### config.mk
export PLATFORM = ihp-sg13g2
export DESIGN_NAME = muldiv_hilo_ctrl_flat
export DESIGN_NICKNAME = d
export VERILOG_FILES = /design/src/rtl/muldiv_hilo_ctrl_if.sv /design/src/rtl/muldiv_hilo_ctrl.sv /design/src/flat_wrapper.sv
export SDC_FILE = /design/constraint.sdc
export NUM_CORES = 1
export LEC_CHECK = 0
export CAP_MARGIN = 30
export CORE_AREA = 18 18 81 84
export CTS_BUF_LIST = sg13g2_buf_4 sg13g2_buf_8
export DETAILED_ROUTE_END_ITERATION = 7
export DIE_AREA = 0 0 99 102
export DONT_BUFFER_PORTS = 1
export PLACE_DENSITY = 0.45
export SLEW_MARGIN = 30
export SYNTH_ARGS = -nofsm -noshare
export SYNTH_HDL_FRONTEND = slang
export SYNTH_SLANG_ARGS = --single-unit
### constraint.sdc
create_clock -name clk -period 1.8 [get_ports clk]
set_input_delay 0.36 -clock clk [delete_from_list [all_inputs] [get_ports clk]]
set_output_delay 0.36 -clock clk [all_outputs]
set_load 0.01 [all_outputs]
### src/rtl/muldiv_hilo_ctrl_if.sv
// Decode-side handshake and HI/LO control bundle for muldiv_hilo_ctrl.
// The master modport is the decode/pipeline side; the slave modport is the controller.
interface muldiv_hilo_ctrl_if;
  logic       op_valid;
  logic [2:0] op;
  logic       divisor_zero;
  logic       div_done;
  logic       flush;
  logic       stall;
  logic       busy;
  logic       mult_start;
  logic       div_start;
  logic       md_signed;
  logic       hi_write;
  logic       lo_write;
  logic [1:0] hi_select;
  logic [1:0] lo_select;
  logic       div0_flag;

  modport master (
    output op_valid, op, divisor_zero, div_done, flush,
    input  stall, busy, mult_start, div_start, md_signed,
           hi_write, lo_write, hi_select, lo_select, div0_flag
  );

  modport slave (
    input  op_valid, op, divisor_zero, div_done, flush,
    output stall, busy, mult_start, div_start, md_signed,
           hi_write, lo_write, hi_select, lo_select, div0_flag
  );
endinterface

### src/rtl/muldiv_hilo_ctrl.sv
// HI/LO sequencing controller: launches mul/div, drives HI/LO write controls, stalls on hazards.
// Optional macro MULDIV_DIV0_TRAP_EN: trap divide-by-zero in the accept cycle instead of launching.
module muldiv_hilo_ctrl #(
  parameter int unsigned MULT_LAT = 4
) (
  input  logic               clk,
  input  logic               rst,
  muldiv_hilo_ctrl_if.slave  bus
);

  localparam int unsigned CNT_W = 4;
  localparam int unsigned SEL_W = 2;

  localparam logic [2:0] OP_MTHI  = 3'b010;
  localparam logic [2:0] OP_MTLO  = 3'b011;
  localparam logic [2:0] OP_MULT  = 3'b100;
  localparam logic [2:0] OP_MULTU = 3'b101;
  localparam logic [2:0] OP_DIV   = 3'b110;
  localparam logic [2:0] OP_DIVU  = 3'b111;

  localparam logic [SEL_W-1:0] SEL_HOLD = 2'b00;
  localparam logic [SEL_W-1:0] SEL_REG  = 2'b01;
  localparam logic [SEL_W-1:0] SEL_DIV  = 2'b10;
  localparam logic [SEL_W-1:0] SEL_MUL  = 2'b11;

  typedef enum logic [1:0] {
    S_IDLE = 2'd0,
    S_MUL  = 2'd1,
    S_DIV  = 2'd2
  } state_t;

  state_t           state_q, state_d;
  logic [CNT_W-1:0] cnt_q, cnt_d;

  logic             stall_c;
  logic             busy_c;
  logic             mult_start_c;
  logic             div_start_c;
  logic             md_signed_c;
  logic             hi_write_c;
  logic             lo_write_c;
  logic [SEL_W-1:0] hi_select_c;
  logic [SEL_W-1:0] lo_select_c;
  logic             div0_flag_c;

`ifndef MULDIV_DIV0_TRAP_EN
  logic unused_divisor_zero;
  assign unused_divisor_zero = bus.divisor_zero;
`endif

  // State and latency counter
  always_ff @(posedge clk) begin
    if (rst) begin
      state_q <= S_IDLE;
      cnt_q   <= '0;
    end else begin
      state_q <= state_d;
      cnt_q   <= cnt_d;
    end
  end

  // Next state and combinational outputs; everything held at 0 while in reset
  always_comb begin
    state_d      = state_q;
    cnt_d        = cnt_q;
    stall_c      = 1'b0;
    busy_c       = 1'b0;
    mult_start_c = 1'b0;
    div_start_c  = 1'b0;
    md_signed_c  = 1'b0;
    hi_write_c   = 1'b0;
    lo_write_c   = 1'b0;
    hi_select_c  = SEL_HOLD;
    lo_select_c  = SEL_HOLD;
    div0_flag_c  = 1'b0;

    if (!rst) begin
      busy_c  = (state_q != S_IDLE);
      stall_c = bus.op_valid && busy_c;

      case (state_q)
        S_IDLE: begin
          // A flush in the same cycle kills the presented op
          if (bus.op_valid && !bus.flush) begin
            case (bus.op)
              OP_MTHI: begin
                hi_write_c  = 1'b1;
                hi_select_c = SEL_REG;
              end
              OP_MTLO: begin
                lo_write_c  = 1'b1;
                lo_select_c = SEL_REG;
              end
              OP_MULT, OP_MULTU: begin
                mult_start_c = 1'b1;
                md_signed_c  = !bus.op[0];
                cnt_d        = CNT_W'(MULT_LAT);
                state_d      = S_MUL;
              end
              OP_DIV, OP_DIVU: begin
`ifdef MULDIV_DIV0_TRAP_EN
                if (bus.divisor_zero) begin
                  div0_flag_c = 1'b1;
                end else begin
                  div_start_c = 1'b1;
                  md_signed_c = !bus.op[0];
                  state_d     = S_DIV;
                end
`else
                div_start_c = 1'b1;
                md_signed_c = !bus.op[0];
                state_d     = S_DIV;
`endif
              end
              default: ;
            endcase
          end
        end

        S_MUL: begin
          cnt_d = cnt_q - CNT_W'(1);
          if (bus.flush) begin
            cnt_d   = '0;
            state_d = S_IDLE;
          end else if (cnt_q == CNT_W'(1)) begin
            hi_write_c  = 1'b1;
            lo_write_c  = 1'b1;
            hi_select_c = SEL_MUL;
            lo_select_c = SEL_MUL;
            cnt_d       = '0;
            state_d     = S_IDLE;
          end
        end

        S_DIV: begin
          if (bus.flush) begin
            state_d = S_IDLE;
          end else if (bus.div_done) begin
            hi_write_c  = 1'b1;
            lo_write_c  = 1'b1;
            hi_select_c = SEL_DIV;
            lo_select_c = SEL_DIV;
            state_d     = S_IDLE;
          end
        end

        default: begin
          cnt_d   = '0;
          state_d = S_IDLE;
        end
      endcase
    end
  end

  assign bus.stall      = stall_c;
  assign bus.busy       = busy_c;
  assign bus.mult_start = mult_start_c;
  assign bus.div_start  = div_start_c;
  assign bus.md_signed  = md_signed_c;
  assign bus.hi_write   = hi_write_c;
  assign bus.lo_write   = lo_write_c;
  assign bus.hi_select  = hi_select_c;
  assign bus.lo_select  = lo_select_c;
  assign bus.div0_flag  = div0_flag_c;

endmodule

### src/flat_wrapper.sv
// flat-port wrapper written by rule: the top's interface ports become plain ports
module muldiv_hilo_ctrl_flat 
#(
  parameter int unsigned MULT_LAT = 4
)
  (clk, rst, bus_op_valid, bus_op, bus_divisor_zero, bus_div_done, bus_flush, bus_stall, bus_busy, bus_mult_start, bus_div_start, bus_md_signed, bus_hi_write, bus_lo_write, bus_hi_select, bus_lo_select, bus_div0_flag);
  muldiv_hilo_ctrl_if bus_i ();
  input  logic clk;
  input  logic rst;
  input wire logic [$bits(bus_i.op_valid)-1:0] bus_op_valid;
  input wire logic [$bits(bus_i.op)-1:0] bus_op;
  input wire logic [$bits(bus_i.divisor_zero)-1:0] bus_divisor_zero;
  input wire logic [$bits(bus_i.div_done)-1:0] bus_div_done;
  input wire logic [$bits(bus_i.flush)-1:0] bus_flush;
  output wire logic [$bits(bus_i.stall)-1:0] bus_stall;
  output wire logic [$bits(bus_i.busy)-1:0] bus_busy;
  output wire logic [$bits(bus_i.mult_start)-1:0] bus_mult_start;
  output wire logic [$bits(bus_i.div_start)-1:0] bus_div_start;
  output wire logic [$bits(bus_i.md_signed)-1:0] bus_md_signed;
  output wire logic [$bits(bus_i.hi_write)-1:0] bus_hi_write;
  output wire logic [$bits(bus_i.lo_write)-1:0] bus_lo_write;
  output wire logic [$bits(bus_i.hi_select)-1:0] bus_hi_select;
  output wire logic [$bits(bus_i.lo_select)-1:0] bus_lo_select;
  output wire logic [$bits(bus_i.div0_flag)-1:0] bus_div0_flag;
  assign bus_i.op_valid = bus_op_valid;
  assign bus_i.op = bus_op;
  assign bus_i.divisor_zero = bus_divisor_zero;
  assign bus_i.div_done = bus_div_done;
  assign bus_i.flush = bus_flush;
  assign bus_stall = bus_i.stall;
  assign bus_busy = bus_i.busy;
  assign bus_mult_start = bus_i.mult_start;
  assign bus_div_start = bus_i.div_start;
  assign bus_md_signed = bus_i.md_signed;
  assign bus_hi_write = bus_i.hi_write;
  assign bus_lo_write = bus_i.lo_write;
  assign bus_hi_select = bus_i.hi_select;
  assign bus_lo_select = bus_i.lo_select;
  assign bus_div0_flag = bus_i.div0_flag;
  muldiv_hilo_ctrl #(.MULT_LAT(MULT_LAT)) u_core (.clk(clk), .rst(rst), .bus(bus_i));
endmodule
### Word-level counts from Yosys, hierarchy flattened

Cells that the tools add are included.

| storage, ports and cells | value |
|---|---|
| memory bits (read-only) | 0 |
| bits in latches | 0 |
| memories | 0 |
| flip-flop bits (word level) | 6 |
| memory bits (writable) | 0 |
| input bits | 9 |

| operators by class | value |
|---|---|
| bitwise gates (word level) | 1 |
| equal/unequal tests | 14 |
| shift operators | 0 |
| add/sub/neg operators | 1 |
| mux-type cells | 50 |
| multiply operators | 0 |
| divide/modulo/power cells | 0 |
| reductions and logical operators | 11 |
| order comparisons | 0 |

Operator list:

| cell | count |
|---|---|
| 2-to-1 mux 1 bit | 26 |
| 2-to-1 mux 2 bit | 13 |
| one-hot mux 2 bit (3 select lines) | 3 |
| 2-to-1 mux 4 bit | 4 |
| == test 3 bit (second input constant) | 4 |
| one-hot mux 4 bit (3 select lines) | 1 |
| == test 3 x 2 -> 1 bit (second input constant) | 2 |
| one-hot mux 1 bit (3 select lines) | 2 |
| == test 4 x 1 -> 1 bit (second input constant) | 1 |
| != test 2 x 1 -> 1 bit (second input constant) | 2 |
| one-hot mux 2 bit (2 select lines) | 1 |
| AND reduction 4 bit | 1 |
| OR reduction 2 bit | 2 |
| OR reduction 4 bit | 1 |
| subtractor 4 x 1 -> 4 bit (second input constant) | 1 |
| != test 3 x 1 -> 1 bit (second input constant) | 1 |
| != test 3 x 2 -> 1 bit (second input constant) | 1 |
| != test 3 bit (second input constant) | 1 |
| AND reduction 3 bit | 1 |
| == test 2 x 1 -> 1 bit (second input constant) | 1 |
| == test 2 bit (second input constant) | 1 |
| logical AND 1 bit | 2 |
| logical NOT 1 bit | 2 |
| logical NOT 2 bit | 1 |
| other kinds (2) | 2 |

### Logic depth before layout (Yosys ltp)

Gate-level depths: netlist of run 1.

| logic depth | value |
|---|---|
| word-level depth | 6 |
| gate-level depth with buffers | 5 |
| mapped depth without buffers | 4 |

### Worst setup path before layout of run 1

Ideal clock, no wire load.

| timing path | value |
|---|---|
| path type | input to output |
| start point | in bus_op_valid |
| end point | out bus_lo_write |
| path buffers | 0 |
| arrival time | 0.855 ns |
| stages | 4 |
| setup slack | 0.585 ns |
| cell sequence | nor2b_1 nand4_1 a21oi_1 nand2b_1 |

| between the ends | value |
|---|---|
| longest elaborated chain between the ends | 4 |

Ends and longest elaborated chain:

| item | RTL line | RTL |
|---|---|---|
| start, declared | flat_wrapper.sv:10 | `input wire logic [$bits(bus_i.op_valid)-1:0] bus_op_valid;` |
| logical AND 1 bit | muldiv_hilo_ctrl.sv:84 | `if (bus.op_valid && !bus.flush) begin` |
| 2-to-1 mux 1 bit | muldiv_hilo_ctrl.sv:84 |  |
| one-hot mux 1 bit (3 select lines) | muldiv_hilo_ctrl.sv:81 | `case (state_q)` |
| 2-to-1 mux 1 bit | muldiv_hilo_ctrl.sv:77 | `if (!rst) begin` |
| end, declared | flat_wrapper.sv:21 | `output wire logic [$bits(bus_i.lo_write)-1:0] bus_lo_write;` |

No other way between the ends.

### Final worst setup path of run 1

| timing path | value |
|---|---|
| start point | reg u_core.cnt_q[0] |
| end point | out bus_lo_write |

| between the ends | value |
|---|---|
| longest elaborated chain between the ends | 5 |

Ends and longest elaborated chain:

| item | RTL line | RTL |
|---|---|---|
| start, declared | muldiv_hilo_ctrl.sv:33 | `logic [CNT_W-1:0] cnt_q, cnt_d;` |
| start signal, assigned | muldiv_hilo_ctrl.sv:58 | `cnt_q <= cnt_d;` |
| == test 4 x 1 -> 1 bit | muldiv_hilo_ctrl.sv:125 | `end else if (cnt_q == CNT_W'(1)) begin` |
| 2-to-1 mux 1 bit | muldiv_hilo_ctrl.sv:125 |  |
| 2-to-1 mux 1 bit | muldiv_hilo_ctrl.sv:122 | `if (bus.flush) begin` |
| one-hot mux 1 bit (3 select lines) | muldiv_hilo_ctrl.sv:81 |  |
| 2-to-1 mux 1 bit | muldiv_hilo_ctrl.sv:77 |  |

No other way between the ends.

==> out/metrics.csv, run 1 <==
stage;metric;value;unit
clock_tree;clock_tree.root_cell;buf_4;
floorplan;tap_cells;0;
cells_and_area;fillers;298;
timing;rsz0062_at_grt;false;
setup_path;cp_data_required_time;1440;ps
clock_tree;cts_buffers;3;
global_route;grt_use_total;0.0273;
setup_path;cp-end-kind;output pin;
placed_design;gp_congestion;0.522;
cells_and_area;mostFrequentLayoutCell;nor2_1;
cells_and_area;final_util;0.221;
synth;synth_ff_type;dfrbpq_1;
clock_tree;postCtsSetupBuffers;0;
floorplan;core-area;4010;µm²
floorplan;initial_core_util;0.205;
routing;routed_wl;1700;µm
timing;worst_pin_slew;221;ps
routing;wl_per_cell;23.6;µm
clock_tree;cts_sinks;6;
synth;synth-seq-cells;6;
timing;hold_viol_final;0;
routing;first_pass_iters;4;
floorplan;die_area;10100;µm²
cells_and_area;layout_common_cells;9 x nor2_1, 7 x nand2_1, 6 x nand3_1, 6 x dfrbpq_1, 6 x tiehi;
clock_tree;cts_resized;0;
run_status;outcome;complete, no violations;
synth;netlist-cell-type-count;20;
clock_tree;postCtsHoldBufs;0;
floorplan;die_height;102;µm
timing;whs;256;ps
cells_and_area;area_growth;7.96;%
timing;min_period;1400;ps
global_route;antenna_found_initial;0;
synth;postSynthAreaPerCell;12.4;µm²
floorplan;io_pins;21;
timing;max-slew-margin-rel;0.912;
power_and_ir_drop;p_leak;195;nW
hold_path;holdCritPathClass;primary input to flip-flop;
power_and_ir_drop;finalPower;0.300;mW
timing;final.period_utilization;0.779;
global_route;grt_max_degree;10;
routing;vias;435;
cells_and_area;layout-drive-gt1-share;0.0694;
floorplan;row_count;17;
timing;maxSlewViolCount;0;
power_and_ir_drop;p_per_area;338;nW/µm²
global_route;first_global_vias;497;
clock_tree;htreeDepth;1;
placed_design;io_buffers;0;
routing;drtIter0Drc;91;
synth;syn_inst;66;
clock_tree;cts_buffer_depth;2;
setup_path;timing.setup.critical_path_class;flip-flop to output pin;
timing;clock-skew-final;2.56;ps
cells_and_area;nets;83;
placed_design;dpl.hpwl;1380;µm
cells_and_area;diodes;0;
synth;ys_seq_area_frac;0.358;
clock_tree;path_clk_slew;30;ps
timing;fmax;0.713;GHz
clock_tree;cts_tree;built;
synth;yosys_warnings;1;
global_route;grt_pass1_wl;2940;µm
setup_path;cp.arrival;1040;ps
routing;drc_errors;0;
cells_and_area;final_cell_area;885;µm²
power_and_ir_drop;vdd.ir_drop.worst;1.04;mV
timing;setup_tns;0;ps
synth;syn-cell-area;820;µm²
placed_design;place_area;842;µm²
global_route;overflow;0;
routing;viasPerCell;6.04;
routing;ant_nets;0;
setup_path;worst_setup_path_start_kind;flip-flop;
floorplan;die-width;99;µm
timing;fanout_violations;0;
flow_run;max_cap_violations;0;
setup_path;crit_fanout;5;
timing;setup_viol;0;
clock_tree;insertion_delay;160;ps
[per-layer routing]
layer / vias up / part of all wire / wire (µm) / track usage
Metal5: - / 0 / 0 / 0
Metal4: 0 / 0.018 / 31 / 0
Metal3: 8 / 0.55 / 934 / 0.0502
Metal2: 194 / 0.43 / 736 / 0.0597
Metal1: 233 / - / - / -
[path summary, 6_finish.rpt]
check | start | endpoint | slack [ps] | cells after the start
min | rst | u_core.state_q[0]$_SDFFE_PP0P_ | 260 | 1
min reg2reg | u_core.cnt_q[3]$_SDFFE_PP0P_ | u_core.cnt_q[3]$_SDFFE_PP0P_ | 320 | 2
max | u_core.cnt_q[0]$_SDFFE_PP0P_ | bus_lo_write | 400 | 4
max reg2reg | u_core.state_q[0]$_SDFFE_PP0P_ | u_core.cnt_q[3]$_SDFFE_PP0P_ | 880 | 4
[power by group]
part	total (mW)	internal, mW	switching [mW]
combinational	0.0197	0.00702	0.0126
sequential	0.187	0.184	0.00209
clock	0.0933	0.0607	0.0325
[critical path, stage by stage, from the launching register on]
cell and delay, ps:
dfrbpq_1 220, nor2b_1 170, nand4_1 180, a21oi_1 180
nand2b_1 140
[layout make-up]
class,count,area [µm²],area share
inverters,6,38.1,0.0430
clock buffers,3,43.5,0.0492
multi-input cells,50,459,0.518
flip-flops and latches,6,294,0.332
tie cells,7,50.8,0.0574
[cell usage after synthesis, types with 2 or more instances]
library cell,instances,area [µm²]
o21ai_1,4,36.3
nand3_1,6,54.4
a21oi_1,2,18.1
buf_1,2,14.5
a221oi_1,3,43.5
inv_1,5,27.2
nor2_1,9,65.3
and2_1,3,27.2
nor3_1,2,18.1
nand4_1,3,32.7
dfrbpq_1,6,294
nor2b_1,5,45.4
nand2_1,7,50.8
nand2b_1,3,27.2
[kinds of logic (layout without fill, tap and decap cells)]
kind of cell,after synthesis,count (layout),synth area share
other cells,2,7,0.0177
buf+inv,8,9,0.0642
simple gates,40,40,0.427
compound gates,10,10,0.133
flops,6,6,0.358
[state kept, by name (all words and copies together), names as in the netlist]
register	count
u_core.cnt_q	4
u_core.state_q	2
[through the flow]
stage          setup slack [ps]  std cells
2_1_floorplan               585         71
3_3_place_gp                489         69
3_5_place_dp                489         69
4_1_cts                     393         72
5_1_grt                     265         72
6_report                    398         72
Note: power is estimated with default switching activity, not from simulation.
==> inputs of run 2 (changes only) <==
ABC_AREA = 1   (was not set)
CORE_AREA = not set   (was 18 18 81 84)
CORE_UTILIZATION = 23   (was not set)
DIE_AREA = not set   (was 0 0 99 102)
PLACE_DENSITY = 0.47   (was 0.45)
clock period = 1.4 ns   (was 1.8 ns; I/O delays follow)
==> out/metrics.csv, run 2 <==
stage;metric;value;unit;change
synth;syn_inst;82;;+24%
cells_and_area;largest_reg_flops;4;;unchanged
hold_path;min_to;u_core.cnt_q[3]$_SDFFE_PP0P_;;
synth;ys_seq_area_frac;0.326;;-0.0325
clock_tree;postCtsHoldBufs;0;;unchanged
routing;vias;470;;+8.0%
clock_tree;postCtsSetupBuffers;0;;unchanged
timing;fanout_violations;0;;unchanged
global_route;overflow;0;;unchanged
hold_path;hold_start;rst;;
hold_path;whs_path_depth;1;;unchanged
power_and_ir_drop;clkPwrFrac;0.221;;-0.091
global_route;grt_pass1_wl;2740;µm;-7.1%
power_and_ir_drop;p_seq_frac;0.534;;-0.089
synth;postSynthAreaPerCell;11.0;µm²;-11%
synth;yosys_warnings;1;;unchanged
power_and_ir_drop;p_leak;171;nW;-12%
setup_path;crit_fanout;5;;unchanged
power_and_ir_drop;power_switching;0.136;mW;+190%
timing;hold_viol_final;0;;unchanged
cells_and_area;nets;100;;+20%
power_and_ir_drop;swShare;0.258;;+0.100
cells_and_area;layout-drive-gt1-share;0.0674;;-0.00203
timing;whs;172;ps;-84.4 ps
routing;routed_wl;1720;µm;+1.2%
cells_and_area;final_util;0.260;;+0.0394
timing;final.period_utilization;0.901;;
timing;clock-skew-final;2.32;ps;-0.242 ps
placed_design;dpl.hpwl;1470;µm;+6.3%
flow_run;max_cap_violations;0;;unchanged
timing;setup_tns;0;ps;unchanged
floorplan;row_count;16;;-1
synth;synth-seq-cells;6;;unchanged
floorplan;core-area;3740;µm²;-6.6%
placed_design;io_buffers;0;;unchanged
cells_and_area;diodes;0;;unchanged
synth;synth_common_cells;18 x nand2_1, 15 x nor2_1, 11 x inv_1;;
cells_and_area;largest_register;u_core.cnt_q;;
setup_path;r2r-start;u_core.state_q[0]$_SDFFE_PP0P_;;
clock_tree;cts_tree;built;;
global_route;grt_max_degree;8;;-2
floorplan;die_height;97.6;µm;-4.3%
floorplan;tap_cells;0;;unchanged
cells_and_area;fillers;280;;-6.0%
power_and_ir_drop;vdd.ir_drop.worst;6.99;mV;+570%
clock_tree;cts_resized;0;;unchanged
setup_path;r2r_slack;540;ps;-340 ps
timing;setup_viol;0;;unchanged
setup_path;reg2reg_to;u_core.state_q[0]$_SDFFE_PP0P_;;
floorplan;die_area;9530;µm²;-5.6%
setup_path;cp-end-kind;output pin;;
placed_design;place_area;931;µm²;+11%
clock_tree;clock_tree.root_cell;buf_4;;
clock_tree;cts_sinks;6;;unchanged
clock_tree;insertion_delay;160;ps;about the same
global_route;first_global_vias;444;;-11%
synth;synth_ff_type;dfrbpq_1;;
setup_path;cp_data_required_time;1120;ps;-320 ps
clock_tree;htreeDepth;1;;unchanged
synth;netlist-cell-type-count;18;;-10%
clock_tree;cts_buffer_depth;2;;unchanged
placed_design;gp_congestion;0.451;;-14%
power_and_ir_drop;power_frac_comb;0.245;;+0.179
routing;wl_per_cell;19.3;µm;-18%
timing;min_period;1260;ps;
cells_and_area;final_cell_area;974;µm²;+10%
run_status;outcome;complete, no violations;;
timing;worst_slack;138;ps;-259 ps
setup_path;rr_worst_depth;7;;+3
setup_path;worst_setup_path_start_kind;flip-flop;;
global_route;antenna_found_initial;0;;unchanged
global_route;grt_use_total;0.0281;;+0.000758
timing;fmax;0.793;GHz;
routing;drc_errors;0;;unchanged
synth;syn-cell-area;902;µm²;+10%
clock_tree;path_clk_slew;30;ps;about the same
synth;synth_top_area_cell;dfrbpq_1;;
placed_design;pre_cts_ws;279;ps;-210 ps
synth;yosysMostFrequentCell;nand2_1;;
power_and_ir_drop;p_per_area;541;nW/µm²;+60%
cells_and_area;layout_common_cells;18 x nand2_1, 15 x nor2_1, 11 x inv_1;;
clock_tree;cts_buffers;3;;unchanged
setup_path;cp.arrival;980;ps;-60 ps
timing;max-slew-margin-rel;0.909;;-0.00245
cells_and_area;mostFrequentLayoutCell;nand2_1;;
timing;worst_pin_slew;227;ps;+6.13 ps
routing;viasPerCell;5.28;;-13%
timing;rsz0062_at_grt;false;;
floorplan;die-width;97.6;µm;-1.4%
power_and_ir_drop;internal_power;0.391;mW;+55%
routing;ant_nets;0;;unchanged
hold_path;holdCritPathClass;primary input to flip-flop;;
cells_and_area;biggestRegsByFlops;u_core.cnt_q x4, u_core.state_q x2;;
timing;maxSlewViolCount;0;;unchanged
cells_and_area;area_growth;8.05;%;about the same
routing;drtIter0Drc;19;;-79%
synth;ys_top_cells_by_area;dfrbpq_1 33%, nand2_1 14%, nor2_1 12%;;
floorplan;io_pins;21;;unchanged
synth;synth_top_area_share;0.326;;-0.0325
routing;first_pass_iters;2;;-2
setup_path;timing.setup.critical_path_class;flip-flop to output pin;;
floorplan;initial_core_util;0.241;;+0.0363
-- run 2: metal layers --
metal / GRT usage / wire length (µm) / vias up
Metal5: 0 / 0 / -
Metal4: 0 / 25 / 0
Metal3: 0.0377 / 595 / 6
Metal2: 0.0805 / 1100 / 193
Metal1: - / - / 271
-- run 2: area by class of cell --
type                            instances  area (µm²)  share of cell area
Inverter                               12        70.8              0.0726
Clock buffer                            3        43.5              0.0447
Tie cell                                7        50.8              0.0521
Multi-Input combinational cell         60         508               0.521
Sequential cell                         6         294               0.302
Timing Repair Buffer                    1        7.26             0.00745
-- run 2: worst max-delay path, stage by stage (launching register included) --
cell and delay, ps:
dfrbpq_1 210, inv_1 50, nor2_1 110, nand4_1 250, nand2_1 200
-- run 2: power by group through the flow --
stage,sequential [mW],clock (mW),combinational [mW]
detailed placement,0.284,0,0.129
floorplan,0.281,0,0.108
global placement,0.284,0,0.129
finish,0.282,0.117,0.129
CTS,0.282,0.122,0.129
global route,0.285,0.133,0.151
-- run 2: metrics by stage --
step / power, mW / std cells
2_1_floorplan: 0.389 / 87
3_3_place_gp: 0.413 / 86
3_5_place_dp: 0.413 / 86
4_1_cts: 0.534 / 89
5_1_grt: 0.569 / 89
6_report: 0.528 / 89
-- run 2: cells by family (layout without fill, tap and decap cells) --
| group | Yosys count | count (layout) | share of synthesized area |
|---|---|---|---|
| XOR/XNOR | 1 | 1 | 0.0161 |
| flip-flops | 6 | 6 | 0.326 |
| AND/OR/NAND/NOR | 53 | 53 | 0.487 |
| other | 2 | 7 | 0.0161 |
| AO/OA/AOI/OAI | 6 | 6 | 0.0604 |
| buffers and inverters | 14 | 16 | 0.0946 |
-- run 2: worst max-delay path by stage --
| stage | start | to | slack [ps] | cells past startpoint |
|---|---|---|---|---|
| after floorplan | bus_flush | bus_lo_select[1] | 270 | 4 |
| after global placement | rst | bus_lo_select[1] | 280 | 3 |
| after detailed placement | rst | bus_lo_select[1] | 280 | 3 |
| after CTS | u_core.cnt_q[0]$_SDFFE_PP0P_ | bus_lo_select[1] | 120 | 4 |
| after global routing | u_core.cnt_q[0]$_SDFFE_PP0P_ | bus_lo_select[1] | 20 | 4 |
| final | u_core.cnt_q[0]$_SDFFE_PP0P_ | bus_lo_select[1] | 140 | 4 |
==> inputs of run 3 (changes only) <==
CAP_MARGIN = not set   (was 30)
CORE_MARGIN = 25   (was not set)
==> out/metrics.csv, run 3 (synthesis results as in run 2) <==
stage;metric;value;unit;change
run_status;outcome;complete, no violations;;
global_route;overflow;0;;unchanged
clock_tree;cts_buffer_depth;2;;unchanged
timing;clock-skew-final;3.62;ps;+1.30 ps
setup_path;cp_slowest_cell;nand4_1;;
power_and_ir_drop;p_per_area;541;nW/µm²;about the same
global_route;first_global_vias;474;;+6.8%
clock_tree;cts_buffers;3;;unchanged
routing;vias;477;;+1.5%
power_and_ir_drop;vdd.ir_drop.worst;7.40;mV;+5.8%
floorplan;die-width;113;µm;+15%
power_and_ir_drop;p_leak;172;nW;+0.23%
timing;rsz0062_at_grt;false;;
cells_and_area;area_growth;8.05;%;unchanged
cells_and_area;layout-drive-gt1-share;0.0674;;unchanged
timing;whs;172;ps;-0.209 ps
setup_path;timing.setup.critical_path_class;flip-flop to output pin;;
global_route;grt_use_total;0.0222;;-0.00585
global_route;grt_max_degree;8;;unchanged
cells_and_area;nets;100;;unchanged
cells_and_area;final_util;0.260;;unchanged
timing;maxSlewViolCount;0;;unchanged
timing;hold_viol_final;0;;unchanged
clock_tree;cts_resized;0;;unchanged
clock_tree;cts_tree;built;;
cells_and_area;layout_common_cells;18 x nand2_1, 15 x nor2_1, 11 x inv_1;;
routing;viasPerCell;5.36;;+1.5%
clock_tree;htreeDepth;1;;unchanged
cells_and_area;fillers;278;;-0.71%
timing;worst_pin_slew;230;ps;+2.70 ps
clock_tree;postCtsSetupBuffers;0;;unchanged
setup_path;cp_cell_sequence;inv_1 > nor2_1 > nand4_1 > nand2_1;;
setup_path;crit_fanout;5;;unchanged
setup_path;cp_data_required_time;1120;ps;about the same
floorplan;die_height;113;µm;+15%
clock_tree;insertion_delay;160;ps;about the same
routing;ant_nets;0;;unchanged
cells_and_area;mostFrequentLayoutCell;nand2_1;;
routing;wl_per_cell;20.6;µm;+6.7%
timing;min_period;1240;ps;-20.5 ps
setup_path;cp-end-kind;output pin;;
clock_tree;cts_sinks;6;;unchanged
timing;setup_viol;0;;unchanged
placed_design;io_buffers;0;;unchanged
placed_design;gp_congestion;0.465;;+3.1%
setup_path;crit_family;simple AND/OR/NAND/NOR gates;;
routing;first_pass_iters;3;;+1
hold_path;holdCritPathClass;primary input to flip-flop;;
floorplan;die_area;12700;µm²;+33%
setup_path;critPathBufInv;1;;unchanged
setup_path;critPathMaxStageDelay;250;ps;about the same
routing;routed_wl;1840;µm;+6.7%
clock_tree;path_clk_slew;30;ps;about the same
timing;fanout_violations;0;;unchanged
global_route;antenna_found_initial;0;;unchanged
timing;setup_tns;0;ps;unchanged
floorplan;row_count;16;;unchanged
cells_and_area;diodes;0;;unchanged
timing;fmax;0.806;GHz;+1.7%
global_route;grt_pass1_wl;2880;µm;+5.3%
timing;final.period_utilization;0.886;;-0.0147
routing;drtIter0Drc;14;;-5
cells_and_area;biggestRegsByFlops;u_core.cnt_q x4, u_core.state_q x2;;
setup_path;cp.arrival;960;ps;-20 ps
floorplan;io_pins;21;;unchanged
setup_path;worst_setup_path_start_kind;flip-flop;;
cells_and_area;largest_reg_flops;4;;unchanged
cells_and_area;largest_register;u_core.cnt_q;;
clock_tree;postCtsHoldBufs;0;;unchanged
routing;drc_errors;0;;unchanged
flow_run;max_cap_violations;0;;unchanged
floorplan;tap_cells;0;;unchanged
clock_tree;clock_tree.root_cell;buf_4;;
floorplan;core-area;3740;µm²;unchanged
timing;max-slew-margin-rel;0.908;;-0.00108
floorplan;initial_core_util;0.241;;unchanged
placed_design;dpl.hpwl;1620;µm;+10%
run 3: cell counts in the layout (fill, tap and decap cells not counted):
Identical to the previous run, type by type.
run 3: metal layers:
metal	track usage	vias up	routed length, µm
Metal4	0	0	5
Metal3	0.0289	2	621
Metal2	0.0645	204	1210
Metal5	0	-	0
Metal1	-	271	-
run 3: cell type report:
cell class | instances | area [µm²] | share of cell area
clock buffers | 3 | 43.5 | 0.0447
tie cells | 7 | 50.8 | 0.0521
inverters | 12 | 70.8 | 0.0726
flip-flops and latches | 6 | 294 | 0.302
repair buffers | 1 | 7.26 | 0.00745
multi-input cells | 60 | 508 | 0.521
run 3: per-stage QoR:
step                cells  cell area, µm²  power, mW  worst slack (ps)
finish                 89             974      0.527               159
CTS                    89             974      0.533               140
detailed placement     86             931      0.413               301
global placement       86             931      0.414               291
floorplan              87             938      0.389               269
global route           89             974      0.567              27.0
run 3: worst paths after layout:
kind                                       end  slack [ps]  depth (start not counted)                           start
setup / recovery              bus_lo_select[1]         160                          4    u_core.cnt_q[0]$_SDFFE_PP0P_
hold / removal    u_core.cnt_q[3]$_SDFFE_PP0P_         170                          1                             rst
setup reg to reg  u_core.cnt_q[1]$_SDFFE_PP0P_         540                          5  u_core.state_q[1]$_SDFFE_PP0P_
hold reg to reg   u_core.cnt_q[0]$_SDFFE_PP0P_         320                          2    u_core.cnt_q[0]$_SDFFE_PP0P_
run 3: report_power, final:
group / total, mW / internal [mW] / switching, mW
Sequential: 0.281 / 0.267 / 0.0146
Clock: 0.116 / 0.0779 / 0.0383
Combinational: 0.129 / 0.0467 / 0.0826
Total: 0.527 / 0.391 / 0.135
